### config.mk
export PLATFORM = ihp-sg13g2
export DESIGN_NAME = ncbo_csi_capture_arb
export DESIGN_NICKNAME = d
export VERILOG_FILES = /design/src/rtl/ncbo_csi_capture_arb.sv
export SDC_FILE = /design/constraint.sdc
export NUM_CORES = 1
export LEC_CHECK = 0
export BUFFER_PORTS_ARGS = -buffer_cell sg13g2_buf_2
export CAP_MARGIN = 20
export CORE_MARGIN = 20
export CORE_UTILIZATION = 49
export CTS_CLUSTER_DIAMETER = 30
export DETAILED_ROUTE_END_ITERATION = 10
export PLACE_DENSITY = 0.77
export SETUP_SLACK_MARGIN = 0.05
export SLEW_MARGIN = 5
export SYNTH_ARGS = -nofsm -noshare
export SYNTH_HDL_FRONTEND = slang
export SYNTH_SLANG_ARGS = --single-unit
### constraint.sdc
create_clock -name csclk -period 3.67 [get_ports csclk]
set_input_delay 0.734 -clock csclk [delete_from_list [all_inputs] [get_ports csclk]]
set_output_delay 0.734 -clock csclk [all_outputs]
set_load 0.005 [all_outputs]
### src/rtl/ncbo_csi_capture_arb.sv
// NCBO CSI capture arbiter: round-robin packet arbitration over NUM_CH ingress streams,
// header capture and a 2-entry registered output skid. Define NCBO_CSI_DROP_CNT_EN for drop_cnt.
module ncbo_csi_capture_arb #(
  parameter int NUM_CH = 4,
  parameter int DATA_W = 64,
  parameter int BVAL_W = 8,
  parameter int SRC_W = 8,
  parameter int CMD_W = 4,
  parameter logic [CMD_W-1:0] CMD_RSVD_LMTST = 4'hB,
  parameter logic [CMD_W-1:0] CMD_IOBST = 4'h9,
  localparam int CH_W = (NUM_CH > 1) ? $clog2(NUM_CH) : 1
) (
  input  logic                     csclk,
  input  logic                     srst_n,
  input  logic [NUM_CH-1:0]        in_val,
  output logic [NUM_CH-1:0]        in_rdy,
  input  logic [NUM_CH-1:0]        in_sot,
  input  logic [NUM_CH-1:0]        in_eot,
  input  logic [NUM_CH*SRC_W-1:0]  in_src,
  input  logic [NUM_CH*CMD_W-1:0]  in_cmd,
  input  logic [NUM_CH*DATA_W-1:0] in_data,
  input  logic [NUM_CH*BVAL_W-1:0] in_bval,
  input  logic [NUM_CH-1:0]        in_err,
  output logic                     out_val,
  input  logic                     out_rdy,
  output logic                     out_sot,
  output logic                     out_eot,
  output logic [CH_W-1:0]          out_ch,
  output logic [SRC_W-1:0]         out_src,
  output logic [CMD_W-1:0]         out_cmd,
  output logic                     out_wr,
  output logic [DATA_W-1:0]        out_data,
  output logic [BVAL_W-1:0]        out_bval,
`ifdef NCBO_CSI_DROP_CNT_EN
  output logic [15:0]              drop_cnt,
`endif
  output logic [1:0]               out_err
);

  typedef enum logic {ST_IDLE = 1'b0, ST_LOCK = 1'b1} state_t;

  localparam logic [1:0] ERR_NONE  = 2'b00;
  localparam logic [1:0] ERR_RCV   = 2'b01;
  localparam logic [1:0] ERR_TRUNC = 2'b10;

  typedef struct packed {
    logic              sot;
    logic              eot;
    logic [CH_W-1:0]   ch;
    logic [SRC_W-1:0]  src;
    logic [CMD_W-1:0]  cmd;
    logic              wr;
    logic [DATA_W-1:0] data;
    logic [BVAL_W-1:0] bval;
    logic [1:0]        err;
  } beat_t;

  state_t            r_state, w_state_nxt;
  logic [CH_W-1:0]   r_lock_ch, w_lock_nxt;
  logic [CH_W-1:0]   r_rr, w_rr_nxt;
  logic [SRC_W-1:0]  r_src;
  logic [CMD_W-1:0]  r_cmd;
  logic              r_wr;
  beat_t             r_e0, r_e1, w_beat;
  logic [1:0]        r_cnt;

  logic [NUM_CH-1:0] w_cand, w_drop;
  logic              w_any_cand;
  logic [CH_W-1:0]   w_rr_ch, w_idx;
  logic              w_gnt_vld;
  logic [CH_W-1:0]   w_gnt_ch;
  logic              w_space, w_pop, w_push;

  logic              w_sel_val, w_sel_sot, w_sel_eot, w_sel_err;
  logic [SRC_W-1:0]  w_sel_src;
  logic [CMD_W-1:0]  w_sel_cmd;
  logic [DATA_W-1:0] w_sel_data;
  logic [BVAL_W-1:0] w_sel_bval;

  assign w_cand = in_val & in_sot;
  assign w_drop = (r_state == ST_IDLE && srst_n) ? (in_val & ~in_sot) : '0;

  // First sot candidate at or after the rr pointer, wrapping at NUM_CH.
  always_comb begin
    // NOTE: every comb output gets a default first so no path leaves it unassigned (no latch).
    w_any_cand = 1'b0;
    w_rr_ch    = '0;
    w_idx      = '0;
    for (int k = 0; k < NUM_CH; k++) begin
      w_idx = CH_W'((int'(r_rr) + k) % NUM_CH);
      if (!w_any_cand && w_cand[w_idx]) begin
        w_any_cand = 1'b1;
        w_rr_ch    = w_idx;
      end
    end
  end

  assign w_gnt_vld = (r_state == ST_LOCK) || w_any_cand;
  assign w_gnt_ch  = (r_state == ST_LOCK) ? r_lock_ch : w_rr_ch;
  assign w_pop     = (r_cnt != 2'd0) && out_rdy;
  assign w_space   = (r_cnt != 2'd2) || w_pop;

  always_comb begin
    w_sel_val  = 1'b0;
    w_sel_sot  = 1'b0;
    w_sel_eot  = 1'b0;
    w_sel_err  = 1'b0;
    w_sel_src  = '0;
    w_sel_cmd  = '0;
    w_sel_data = '0;
    w_sel_bval = '0;
    for (int c = 0; c < NUM_CH; c++) begin
      if (CH_W'(c) == w_gnt_ch) begin
        w_sel_val  = in_val[c];
        w_sel_sot  = in_sot[c];
        w_sel_eot  = in_eot[c];
        w_sel_err  = in_err[c];
        w_sel_src  = in_src[c*SRC_W +: SRC_W];
        w_sel_cmd  = in_cmd[c*CMD_W +: CMD_W];
        w_sel_data = in_data[c*DATA_W +: DATA_W];
        w_sel_bval = in_bval[c*BVAL_W +: BVAL_W];
      end
    end
  end

  // FSM: state register
  always_ff @(posedge csclk) begin
    // NOTE: sequential state uses non-blocking assignments so all registers update together.
    if (!srst_n) begin
      r_state   <= ST_IDLE;
      r_lock_ch <= '0;
      r_rr      <= '0;
    end else begin
      r_state   <= w_state_nxt;
      r_lock_ch <= w_lock_nxt;
      r_rr      <= w_rr_nxt;
    end
  end

  // FSM: next state
  always_comb begin
    w_state_nxt = r_state;
    w_lock_nxt  = r_lock_ch;
    w_rr_nxt    = r_rr;
    if (w_push) begin
      w_lock_nxt = w_gnt_ch;
      if (w_sel_eot) begin
        w_state_nxt = ST_IDLE;
        w_rr_nxt    = (w_gnt_ch == CH_W'(NUM_CH - 1)) ? '0 : w_gnt_ch + 1'b1;
      end else begin
        w_state_nxt = ST_LOCK;
      end
    end
  end

  // FSM: outputs (handshake); drops are always accepted, the grantee only with skid room
  always_comb begin
    in_rdy = '0;
    w_push = 1'b0;
    if (srst_n) begin
      in_rdy = w_drop;
      if (w_gnt_vld) in_rdy[w_gnt_ch] = w_space;
      w_push = w_gnt_vld && w_space && w_sel_val;
    end
  end

  always_comb begin
    w_beat      = '0;
    w_beat.sot  = w_sel_sot;
    w_beat.eot  = w_sel_eot;
    w_beat.ch   = w_gnt_ch;
    w_beat.data = w_sel_data;
    w_beat.bval = w_sel_bval & {BVAL_W{~w_sel_err}};
    if (w_sel_sot) begin
      w_beat.src = w_sel_src;
      w_beat.cmd = w_sel_cmd;
      w_beat.wr  = (w_sel_cmd == CMD_RSVD_LMTST) || (w_sel_cmd == CMD_IOBST);
    end else begin
      w_beat.src = r_src;
      w_beat.cmd = r_cmd;
      w_beat.wr  = r_wr;
    end
    if (w_sel_err)                             w_beat.err = ERR_RCV;
    else if (w_sel_sot && r_state == ST_LOCK)  w_beat.err = ERR_TRUNC;
    else                                       w_beat.err = ERR_NONE;
  end

  always_ff @(posedge csclk) begin
    if (!srst_n) begin
      r_src <= '0;
      r_cmd <= '0;
      r_wr  <= 1'b0;
    end else if (w_push && w_sel_sot) begin
      r_src <= w_beat.src;
      r_cmd <= w_beat.cmd;
      r_wr  <= w_beat.wr;
    end
  end

  // Shifting 2-entry skid: r_e0 is the presented head and keeps its last value once drained.
  always_ff @(posedge csclk) begin
    if (!srst_n) begin
      // NOTE: skid entries are reset because r_e0 drives the outputs directly.
      r_e0  <= '0;
      r_e1  <= '0;
      r_cnt <= 2'd0;
    end else begin
      case ({w_push, w_pop})
        2'b10: begin
          if (r_cnt == 2'd0) r_e0 <= w_beat;
          else               r_e1 <= w_beat;
          r_cnt <= r_cnt + 2'd1;
        end
        2'b01: begin
          if (r_cnt == 2'd2) r_e0 <= r_e1;
          r_cnt <= r_cnt - 2'd1;
        end
        2'b11: begin
          if (r_cnt == 2'd2) begin
            r_e0 <= r_e1;
            r_e1 <= w_beat;
          end else begin
            r_e0 <= w_beat;
          end
        end
        default: ;
      endcase
    end
  end

  assign out_val  = (r_cnt != 2'd0);
  assign out_sot  = r_e0.sot;
  assign out_eot  = r_e0.eot;
  assign out_ch   = r_e0.ch;
  assign out_src  = r_e0.src;
  assign out_cmd  = r_e0.cmd;
  assign out_wr   = r_e0.wr;
  assign out_data = r_e0.data;
  assign out_bval = r_e0.bval;
  assign out_err  = r_e0.err;

`ifdef NCBO_CSI_DROP_CNT_EN
  logic [15:0] r_drop_cnt;
  logic [4:0]  w_drop_num;
  logic [16:0] w_drop_sum;

  always_comb begin
    w_drop_num = '0;
    for (int c = 0; c < NUM_CH; c++) w_drop_num = w_drop_num + 5'(w_drop[c]);
  end

  assign w_drop_sum = {1'b0, r_drop_cnt} + 17'(w_drop_num);

  always_ff @(posedge csclk) begin
    if (!srst_n) r_drop_cnt <= '0;
    else         r_drop_cnt <= w_drop_sum[16] ? 16'hFFFF : w_drop_sum[15:0];
  end

  assign drop_cnt = r_drop_cnt;
`endif

endmodule

==> out/metrics.csv, run 1 <==
stage,metric,value,unit
final_layout,Reg area,9900,um^2
synth,Commonest cells post-synth,"dfrbpq_1 (202), o21ai_1 (167), a21oi_1 (123), nand2_1 (120), inv_1 (97)",
power_and_ir_drop,Psw,1650,uW
outcome,status,"finished, final reports clean",
synth,sequential area share after synthesis,42.8,%
power_and_ir_drop,Internal,6420,uW
synth,number of synthesized register bits,202,
final_layout,n_diodes,0,
grt,GRT Metal2 Usage,31.1,%
synth,share of the synthesized area in the top cell type,42.8,%
flow_run,total of max-cap violations,0,
timing,Layout Skew,0.00775,ns
routing,WL/cell,28.8,um
critical_path,FF-to-FF setup slack,0.80,ns
timing,final setup TNS,0,ns
routing,Final ANT Viol Nets,0,
floorplanning,# Taps,0,
grt,Top Usage Layer GRT,Metal2,
timing,crit share post-route,81.7,%
power_and_ir_drop,Leak,1.13,uW
power_and_ir_drop,Sw Share,20.5,%
timing,measured slew at the worst slew-check pin,0.641,ns
synth,Cells after Synth,1344,
power_and_ir_drop,clock share of power,44.2,%
critical_path,nature of the critical path endpoint,output pin,
grt,grt total ovfl,0,
grt,Total GRT Usage,11.8,%
timing,final setup vio count,0,
final_layout,layout cell share with drive strength beyond 1,26.4,%
floorplanning,Die X,257,um
timing,Final Hold Fails,0,
critical_path,Setup crit start,in_val[0],
min_path,worst min-delay path category,reg2reg,
routing,via count,12300,
grt,first-pass GRT wire length,90700,um
grt,largest net degree at the start of global routing,9,
clocking,clk sink count,202,
routing,DRC Markers,0,
place,GPL Wtd Cong,0.617,
synth,yosys warns,1,
floorplanning,core outline area,45900,um^2
critical_path,top fanout value on the critical path,8,
routing,total wire length,61500,um
final_layout,Fill cells,2210,
critical_path,Worst Path Required,2.94,ns
critical_path,CP Data Arrival Time,2.27,ns
routing,vias per inst,5.74,
synth,most common cell in the netlist,dfrbpq_1,
clocking,number of CTS-inserted buffers,65,
timing,RSZ-0062 raised after global routing,false,
timing,fmax,333,MHz
floorplanning,I/O pin cnt,451,
final_layout,Final #Nets,2452,
synth,synth top area cells,"dfrbpq_1 (43%), mux4_1 (14%), o21ai_1 (6.5%), a221oi_1 (6.0%), a21oi_1 (4.8%)",
timing,Min Hold Slack,0.294,ns
timing,fin. max-slew vios,0,
critical_path,Critical Path Start Type,primary input,
synth,synth unique cells,37,
timing,Rel. slew slack,74.4,%
grt,vias in the first global route,12300,
clocking,TritonCTS clock tree,built,
power_and_ir_drop,Peak VDD IR,0.00519,V
grt,Metal3 Track Usage GR,17.6,%
power_and_ir_drop,Comb power frac,15.1,%
clocking,root buf cell,buf_8,
final_layout,area of the multi-input gates,11100,um^2
final_layout,Area Growth Syn to Fin,36.6,%
clocking,post-cts resize count,0,
critical_path,critical setup path kind,in2out,
grt,initial antenna violation count,0,
clocking,H-tree depth,3,
clocking,postcts setup bufs,0,
synth,Mapped Area,23100,um^2
clocking,Clock Latency Late Sink,0.32,ns
floorplanning,starting density of the core,50.4,%
clocking,CTS max path bufs,3,
synth,Avg Inst Size Synth,17.2,um^2
final_layout,fin util,68.8,%
synth,Synth Flop Type,dfrbpq_1,
critical_path,worst reg2reg startpoint,r_state$_SDFFE_PN0P_,
power_and_ir_drop,pwr dens,256,nW/um^2
floorplanning,DIE HEIGHT,257,um
routing,DRT Pass-1 Iters,4,
floorplanning,Rows,56,
clocking,Clock transition at path regs,0.02,ns
grt,Global Route Metal4 Usage,0.0659,%
place,DPL Wire Length,50400,um
synth,dominant cell type by area after synthesis,dfrbpq_1,
clocking,CTS Hold Bufs,0,
min_path,min-delay src,r_e1[23]$_SDFFE_PN0P_,
timing,crit path time final,3.00,ns
place,buffers added on ports,450,
timing,max-fanout violation count,0,
floorplanning,DIE AREA,66200,um^2
power_and_ir_drop,Seq pwr share,40.6,%
routing,initial drt markers,710,
-- cells by family after synthesis --
logic type	count (synthesis)	share of synthesized area [%]
AO/OA/AOI/OAI	393	17.8
AND/OR/NAND/NOR	409	15.2
multiplexers	103	15.2
XOR/XNOR	1	0.0628
other	1	0.0314
flip-flops	202	42.8
buffers and inverters	235	9.04
-- per-stage QoR --
step	total power, uW	instances	worst slack [ns]	cell area [um^2]
CTS	8090	2138	0.668	31600
finish	8080	2138	0.670	31600
global placement	4480	2030	0.477	28400
floorplan	4080	1545	0.980	24600
global route	8310	2138	0.529	31600
detailed placement	4510	2030	0.407	28400
-- placed cells by master, fill, tap and decap left out, types with 2 or more instances in the layout --
| cell | Yosys | layout |
|---|---|---|
| buf_2 | 45 | 456 |
| dfrbpq_1 | 202 | 202 |
| tiehi | 1 | 202 |
| o21ai_1 | 167 | 167 |
| buf_1 | 45 | 163 |
| a21oi_1 | 123 | 123 |
| nand2_1 | 120 | 120 |
| inv_1 | 97 | 110 |
| a221oi_1 | 95 | 95 |
| nand2b_1 | 95 | 95 |
| mux4_1 | 82 | 82 |
| or2_1 | 80 | 80 |
| buf_16 | 0 | 56 |
| nor2_1 | 35 | 35 |
| nor2b_1 | 28 | 28 |
| buf_8 | 16 | 19 |
| inv_2 | 2 | 18 |
| mux2_1 | 18 | 18 |
| nor3_1 | 13 | 13 |
| and2_1 | 10 | 10 |
| nand3_1 | 7 | 7 |
| nand3b_1 | 6 | 6 |
| inv_4 | 0 | 5 |
| a22oi_1 | 4 | 4 |
| nand4_1 | 3 | 3 |
| mux2_2 | 3 | 3 |
| and3_1 | 2 | 2 |
| or4_1 | 2 | 2 |
| a21oi_2 | 2 | 2 |
| a21o_1 | 2 | 2 |
| nor4_1 | 2 | 2 |
-- power groups by stage --
| stage | combinational [uW] | clock, uW | sequential (uW) |
|---|---|---|---|
| after floorplan | 793 | 0 | 3290 |
| after global placement | 1190 | 0 | 3290 |
| after detailed placement | 1210 | 0 | 3300 |
| after CTS | 1220 | 3590 | 3280 |
| after global routing | 1330 | 3690 | 3290 |
| final | 1220 | 3570 | 3280 |
-- worst paths after layout --
kind	endpoint	cells past startpoint
setup reg to reg	out_wr$_SDFFE_PN0P_	12
setup / recovery	in_rdy[0]	9
hold / removal	r_e1[23]$_SDFFE_PN0P_	2
hold reg to reg	r_e1[23]$_SDFFE_PN0P_	2
-- worst max-delay path: stages --
cell and delay, ns:
buf_2 0.09, and2_1 0.15, and3_1 0.15, or4_1 0.14
and2_1 0.21, buf_1 0.38, nand4_1 0.21, a21oi_1 0.10
buf_2 0.11
-- sequential cells by signal, indices dropped and copies added (netlist names) --
name	cells
r_src	8
out_eot	1
r_state	1
r_e1	91
out_ch	2
r_rr	2
out_wr	1
out_err	2
out_cmd	4
r_lock_ch	2
out_sot	1
r_cnt	2
r_wr	1
out_src	8
out_bval	8
out_data	64
r_cmd	4
-- routing by layer --
metal | vias up | wire length, um | part of all wire, %
Metal5 | - | 3 | 0.0049
Metal3 | 331 | 26000 | 42
Metal1 | 6371 | - | -
Metal2 | 5569 | 33600 | 55
Metal4 | 2 | 1950 | 3.2
-- area by class of cell --
cell class / count / share of cell area [%]
clock inverters: 34 / 0.763
clock buffers: 74 / 9.38
tie cells: 202 / 4.64
inverters: 99 / 1.72
repair buffers: 621 / 17.0
multi-input cells: 906 / 35.2
flip-flops and latches: 202 / 31.3
Note: power is estimated with default switching activity, not from simulation.
==> run 2, diff against run 1 <==
--- a/config.mk
+++ b/config.mk
@@ -8,10 +8,10 @@
 export BUFFER_PORTS_ARGS = -buffer_cell sg13g2_buf_2
 export CAP_MARGIN = 20
 export CORE_MARGIN = 20
-export CORE_UTILIZATION = 49
+export CORE_UTILIZATION = 48
 export CTS_CLUSTER_DIAMETER = 30
 export DETAILED_ROUTE_END_ITERATION = 10
-export PLACE_DENSITY = 0.77
+export PLACE_DENSITY = 0.79
 export SETUP_SLACK_MARGIN = 0.05
 export SLEW_MARGIN = 5
 export SYNTH_ARGS = -nofsm -noshare
==> constraint.sdc (replaced) <==
create_clock -name csclk -period 2.7 [get_ports csclk]
set_input_delay 0.54 -clock csclk [delete_from_list [all_inputs] [get_ports csclk]]
set_output_delay 0.54 -clock csclk [all_outputs]
set_load 0.005 [all_outputs]
==> run 2 against run 1 <==
Die area up 1.8%. Global-route usage up 0.61 points. The flow now finishes with violations (max-fanout violations). First-iteration DRC count up 15%. Combinational power up 44%. Non-clock buffer count up 25. Final area up 6.9%. Critical endpoint is now in_rdy[2]. Flip-flop and latch count unchanged.
==> out/metrics.csv, run 2 (same netlist as run 1, synthesis figures left out) <==
stage,metric,value,unit,change
timing,crit path time final,2.46,ns,
place,buffers added on ports,450,,unchanged
grt,initial antenna violation count,0,,unchanged
final_layout,Largest register FFs,91,,unchanged
critical_path,Critical Path Start Type,flop,,
final_layout,Reg area,9900,um^2,unchanged
routing,Final ANT Viol Nets,0,,unchanged
timing,Layout Skew,0.0157,ns,+0.00800 ns
final_layout,Fill cells,2087,,-5.6%
routing,vias per inst,5.85,,+1.9%
floorplanning,Rows,57,,+1.8%
clocking,Clock transition at path regs,0.02,ns,about the same
floorplanning,DIE HEIGHT,260,um,+0.87%
timing,fin. max-slew vios,0,,unchanged
clocking,Clock Latency Late Sink,0.40,ns,+0.08 ns
clocking,H-tree depth,4,,+1
clocking,root buf cell,buf_8,,
timing,measured slew at the worst slew-check pin,0.444,ns,-0.197 ns
floorplanning,I/O pin cnt,451,,unchanged
final_layout,area of the multi-input gates,11100,um^2,unchanged
critical_path,nature of the critical path endpoint,output pin,,
timing,crit share post-route,91.2,%,
outcome,status,"complete, but fails checks",,
clocking,number of CTS-inserted buffers,82,,+26%
place,GPL Wtd Cong,0.654,,+6.0%
routing,DRC Markers,0,,unchanged
timing,max-fanout violation count,1,,+1
grt,first-pass GRT wire length,97400,um,+7.4%
routing,DRT Pass-1 Iters,7,,+3
power_and_ir_drop,Leak,1.15,uW,+1.9%
timing,Final Hold Fails,0,,unchanged
floorplanning,starting density of the core,48.9,%,-1.4 points
final_layout,"Most flops, register",r_e1,,
place,DPL Wire Length,52100,um,+3.4%
grt,Total GRT Usage,12.4,%,+0.61 points
final_layout,layout cell share with drive strength beyond 1,29.0,%,+2.6 points
critical_path,top fanout value on the critical path,8,,unchanged
floorplanning,DIE AREA,67400,um^2,+1.8%
final_layout,"commonest non-fill, non-tap cell in the layout",buf_2,,
clocking,clk sink count,202,,unchanged
routing,via count,12800,,+4.6%
timing,fmax,406,MHz,
grt,vias in the first global route,12800,,+4.1%
final_layout,Final #Nets,2494,,+1.7%
floorplanning,Die X,260,um,+0.87%
floorplanning,core outline area,47300,um^2,+2.9%
routing,initial drt markers,813,,+15%
grt,grt total ovfl,0,,unchanged
timing,RSZ-0062 raised after global routing,false,,
timing,fin worst setup slack,0.238,ns,-0.432 ns
clocking,CTS max path bufs,3,,unchanged
power_and_ir_drop,pwr dens,396,nW/um^2,+55%
power_and_ir_drop,Peak VDD IR,0.00699,V,+35%
final_layout,most frequent cells in the layout,"buf_2 (479), dfrbpq_1 (202), tiehi (202), o21ai_1 (167), buf_1 (143)",,
floorplanning,# Taps,0,,unchanged
final_layout,n_diodes,0,,unchanged
outcome,failing checks,max-fanout violations,,
timing,Min Hold Slack,0.295,ns,+0.00108 ns
timing,final setup TNS,0,ns,unchanged
timing,final setup vio count,0,,unchanged
critical_path,critical setup path kind,reg2out,,
routing,WL/cell,30.0,um,+4.2%
min_path,worst min-delay path category,reg2reg,,
grt,largest net degree at the start of global routing,17,,+8
routing,total wire length,65800,um,+7.0%
flow_run,total of max-cap violations,0,,unchanged
timing,Rel. slew slack,82.3,%,+7.9 points
critical_path,Worst Path Required,2.16,ns,-0.78 ns
final_layout,Area Growth Syn to Fin,46.1,%,
critical_path,CP Data Arrival Time,1.92,ns,-0.35 ns
clocking,TritonCTS clock tree,built,,
place,setup slack after placement,0.0598,ns,-0.347 ns
## run 2: cell count changes in the layout (fill, tap and decap cells not counted), sizes merged
cell  before  now
buf      695  750
inv      133  134
## run 2: final cells by class
class | count | area share [%]
clock buffer | 104 | 13.6
clock inverter | 35 | 0.693
inverter | 99 | 1.61
multi-input combinational | 906 | 33.0
sequential | 202 | 29.3
tie | 202 | 4.34
timing repair buffer | 646 | 17.5
## run 2: path summary, 6_finish.rpt
check / start / endpoint / slack (ns) / depth (start not counted)
worst max-delay path: r_state$_SDFFE_PN0P_ / in_rdy[2] / 0.24 / 10
worst min-delay path: r_src[5]$_SDFFE_PN0P_ / r_src[5]$_SDFFE_PN0P_ / 0.29 / 2
worst max register to register: r_state$_SDFFE_PN0P_ / out_data[51]$_SDFFE_PN0P_ / 0.34 / 13
worst min register to register: r_src[5]$_SDFFE_PN0P_ / r_src[5]$_SDFFE_PN0P_ / 0.29 / 2
## run 2: stage by stage
stage | total power [uW] | util, % | std cells | area [um^2]
6_report | 13400 | 71.5 | 2194 | 33800
5_1_grt | 13700 | 71.5 | 2194 | 33800
4_1_cts | 13400 | 71.5 | 2192 | 33800
3_5_place_dp | 6210 | 61.2 | 2053 | 28900
3_3_place_gp | 6170 | 61.2 | 2053 | 28900
2_1_floorplan | 5550 | - | 1545 | 24600
## run 2: what timing repair did
item,4_1_cts,5_1_grt
setup endpoints to repair,0,1
gates resized for setup,0,1
setup buffers,0,2
hold buffers,0,0
## run 2: per-layer routing
| layer | GRT usage (%) | routed length, um | vias up |
|---|---|---|---|
| Metal2 | 32.4 | 35700 | 5915 |
| Metal3 | 18.6 | 27400 | 433 |
| Metal4 | 0.236 | 2590 | 6 |
| Metal1 | - | - | 6480 |
| Metal5 | 0 | 17 | - |
## run 2: worst max-delay path: stages, from the launching register on
cell      delay [ns]
dfrbpq_1        0.20
buf_1           0.18
nand2_1         0.11
and2_1          0.10
a221oi_1        0.14
buf_2           0.13
buf_2           0.14
buf_2           0.23
nand2_1         0.10
o21ai_1         0.11
buf_2           0.11
## run 2: power breakdown
group	switching, uW	internal (uW)	total, uW
Combinational	877	881	1760
Clock	1690	5490	7170
Sequential	83.3	4380	4460
==> run 3, diff against run 2 <==
--- a/config.mk
+++ b/config.mk
@@ -8,10 +8,10 @@
 export BUFFER_PORTS_ARGS = -buffer_cell sg13g2_buf_2
 export CAP_MARGIN = 20
 export CORE_MARGIN = 20
-export CORE_UTILIZATION = 48
+export CORE_UTILIZATION = 32
 export CTS_CLUSTER_DIAMETER = 30
 export DETAILED_ROUTE_END_ITERATION = 10
-export PLACE_DENSITY = 0.79
+export REMOVE_ABC_BUFFERS = 1
 export SETUP_SLACK_MARGIN = 0.05
 export SLEW_MARGIN = 5
 export SYNTH_ARGS = -nofsm -noshare
==> run 3 against run 2 <==
The flow still finishes with violations (max-fanout violations). Clock power decreased by 17%. Clock-buffer cell count decreased by 18. Final area decreased by 2.7%. Flip-flop and latch count unchanged. Clock skew decreased by 0.010 ns. Critical endpoint unchanged.
==> out/metrics.csv, run 3 (same netlist as run 1, synthesis figures left out) <==
stage,metric,value,unit,change
timing,final setup vio count,0,,unchanged
routing,DRT Pass-1 Iters,4,,-3
routing,DRC Markers,0,,unchanged
timing,Rel. slew slack,82.6,%,+0.28 points
critical_path,Worst Path Required,2.16,ns,about the same
clocking,CTS Hold Bufs,0,,unchanged
grt,vias in the first global route,12900,,+0.83%
critical_path,Critical Path Start Type,flop,,
floorplanning,core outline area,71000,um^2,+50%
clocking,CTS max path bufs,3,,unchanged
place,GPL Wtd Cong,0.555,,-15%
min_path,min-delay src,r_e1[19]$_SDFFE_PN0P_,,
grt,largest net degree at the start of global routing,17,,unchanged
timing,Min Hold Slack,0.293,ns,-0.00206 ns
place,buffers added on ports,450,,unchanged
critical_path,critical path's top delay family,buffers and inverters,,
clocking,Clock transition at path regs,0.02,ns,about the same
critical_path,worst-path cell chain,buf_1 -> nand2_1 -> and2_1 -> a221oi_1 -> buf_2 -> buf_2 -> nand2_1 -> o21ai_1 -> buf_2,,
routing,detailed-routed wire length on Metal3,28500,um,+3.7%
routing,vias per inst,5.67,,-3.1%
floorplanning,DIE AREA,95400,um^2,+42%
floorplanning,starting density of the core,32.6,%,-16 points
final_layout,Fill cells,4212,,+100%
timing,Layout Skew,0.00555,ns,-0.0102 ns
critical_path,CP peak stage delay,0.29,ns,+0.06 ns
final_layout,"commonest non-fill, non-tap cell in the layout",buf_2,,
timing,max-fanout violation count,1,,unchanged
timing,fin worst setup slack,0.190,ns,-0.0489 ns
critical_path,Setup crit start,r_state$_SDFFE_PN0P_,,
floorplanning,Rows,70,,+23%
power_and_ir_drop,Leak,2.62,uW,+130%
critical_path,worst reg2reg startpoint,r_state$_SDFFE_PN0P_,,
routing,Final ANT Viol Nets,0,,unchanged
timing,measured slew at the worst slew-check pin,0.437,ns,-0.00690 ns
floorplanning,# Taps,0,,unchanged
grt,first-pass GRT wire length,94400,um,-3.1%
final_layout,Reg area,9900,um^2,unchanged
flow_run,total of max-cap violations,0,,unchanged
grt,grt total ovfl,0,,unchanged
floorplanning,DIE HEIGHT,309,um,+19%
grt,Total GRT Usage,8.55,%,-3.9 points
power_and_ir_drop,pwr dens,370,nW/um^2,-6.7%
power_and_ir_drop,Overall Power,12200,uW,-9.3%
routing,WL/cell,29.7,um,-1.0%
final_layout,layout cell share with drive strength beyond 1,27.6,%,-1.3 points
timing,RSZ-0062 raised after global routing,true,,
power_and_ir_drop,Peak VDD IR,0.00819,V,+17%
final_layout,n_diodes,0,,unchanged
timing,crit path time final,2.51,ns,+0.0489 ns
final_layout,Final #Nets,2503,,+0.36%
critical_path,nature of the critical path endpoint,output pin,,
final_layout,Area Growth Syn to Fin,42.1,%,
critical_path,critical setup path kind,reg2out,,
place,Post-DP Area,28900,um^2,-0.11%
clocking,root buf cell,buf_8,,
critical_path,Slowest cell on crit path,a221oi_1,,
place,placed insts,2064,,+0.54%
timing,crit share post-route,93.0,%,+1.8 points
outcome,failing checks,max-fanout violations,,
clocking,number of CTS-inserted buffers,80,,-2.4%
grt,initial antenna violation count,0,,unchanged
routing,Metal4 routed WL,1610,um,-38%
final_layout,"Most flops, register",r_e1,,
final_layout,post-route cell area,32900,um^2,-2.7%
critical_path,CP Data Arrival Time,1.97,ns,+0.05 ns
routing,initial drt markers,554,,-32%
place,DPL Wire Length,53000,um,+1.6%
critical_path,FF-to-FF setup slack,0.32,ns,-0.02 ns
floorplanning,Die X,309,um,+19%
final_layout,area of the multi-input gates,11100,um^2,about the same
final_layout,most frequent cells in the layout,"buf_2 (476), dfrbpq_1 (202), tiehi (202), o21ai_1 (167), buf_1 (162)",,
clocking,Clock Latency Late Sink,0.39,ns,about the same
critical_path,Crit path buffers/inverters,4,,-1
clocking,H-tree depth,4,,unchanged
critical_path,"most used cell, CP",buf_2,,
clocking,TritonCTS clock tree,built,,
routing,DRT Metal2 WL,34700,um,-3.0%
final_layout,Largest register FFs,91,,unchanged
floorplanning,I/O pin cnt,451,,unchanged
critical_path,top fanout value on the critical path,7,,-1
outcome,status,"complete, but fails checks",,
place,setup slack after placement,-0.0283,ns,-0.0881 ns
min_path,worst min-delay path category,reg2reg,,
routing,total wire length,64700,um,-1.6%
timing,fin. max-slew vios,0,,unchanged
timing,Final Hold Fails,0,,unchanged
final_layout,Final Non-Filler Cells,2181,,-0.59%
routing,via count,12400,,-3.7%
clocking,clk sink count,202,,unchanged
timing,fmax,398,MHz,-1.9%
run 3: path summary, 6_finish.rpt:
| check | end | depth (start not counted) |
|---|---|---|
| max | in_rdy[2] | 9 |
| max reg2reg | out_data[22]$_SDFFE_PN0P_ | 13 |
| min | r_e1[19]$_SDFFE_PN0P_ | 2 |
| min reg2reg | r_e1[19]$_SDFFE_PN0P_ | 2 |
run 3: area by class of cell:
| cell class | instances | share of cell area, % |
|---|---|---|
| clock buffer | 86 | 11.5 |
| clock inverter | 29 | 0.541 |
| inverter | 99 | 1.65 |
| multi-input combinational | 906 | 33.9 |
| sequential | 202 | 30.1 |
| tie | 202 | 4.46 |
| timing repair buffer | 657 | 17.9 |
run 3: where the power goes:
part	internal, uW	switching [uW]	total [uW]
sequential	4380	79.1	4460
combinational	866	860	1730
clock	4480	1480	5970
run 3: worst reg2reg max path, stage by stage (launching register included):
cell	delay, ns
dfrbpq_1	0.20
buf_1	0.17
nand2_1	0.11
and2_1	0.10
a221oi_1	0.29
buf_2	0.23
buf_2	0.17
buf_1	0.31
mux2_1	0.23
nand2b_1	0.09
o21ai_1	0.09
nand2b_1	0.09
o21ai_1	0.05
a221oi_1	0.09
run 3: per-layer routing:
metal   GRT usage (%)  share of wire, %  vias up
Metal4         0.0583               2.5        2
Metal1              -                 -     6475
Metal3           13.7                44      247
Metal5              0             0.019        -
Metal2           21.1                54     5634
run 3: through the flow:
stage | setup TNS, ns | util [%]
after floorplan | -758.48 | -
after global placement | 0 | 40.7
after detailed placement | -0.0392 | 40.7
after CTS | 0 | 46.3
after global routing | 0 | 46.3
final | 0 | 46.3
run 3: what timing repair did:
action | CTS | global route
endpoints found under the setup margin | 1 | 5
resized for setup | 0 | 3
setup buffers | 2 | 0
pin swaps | 0 | 0
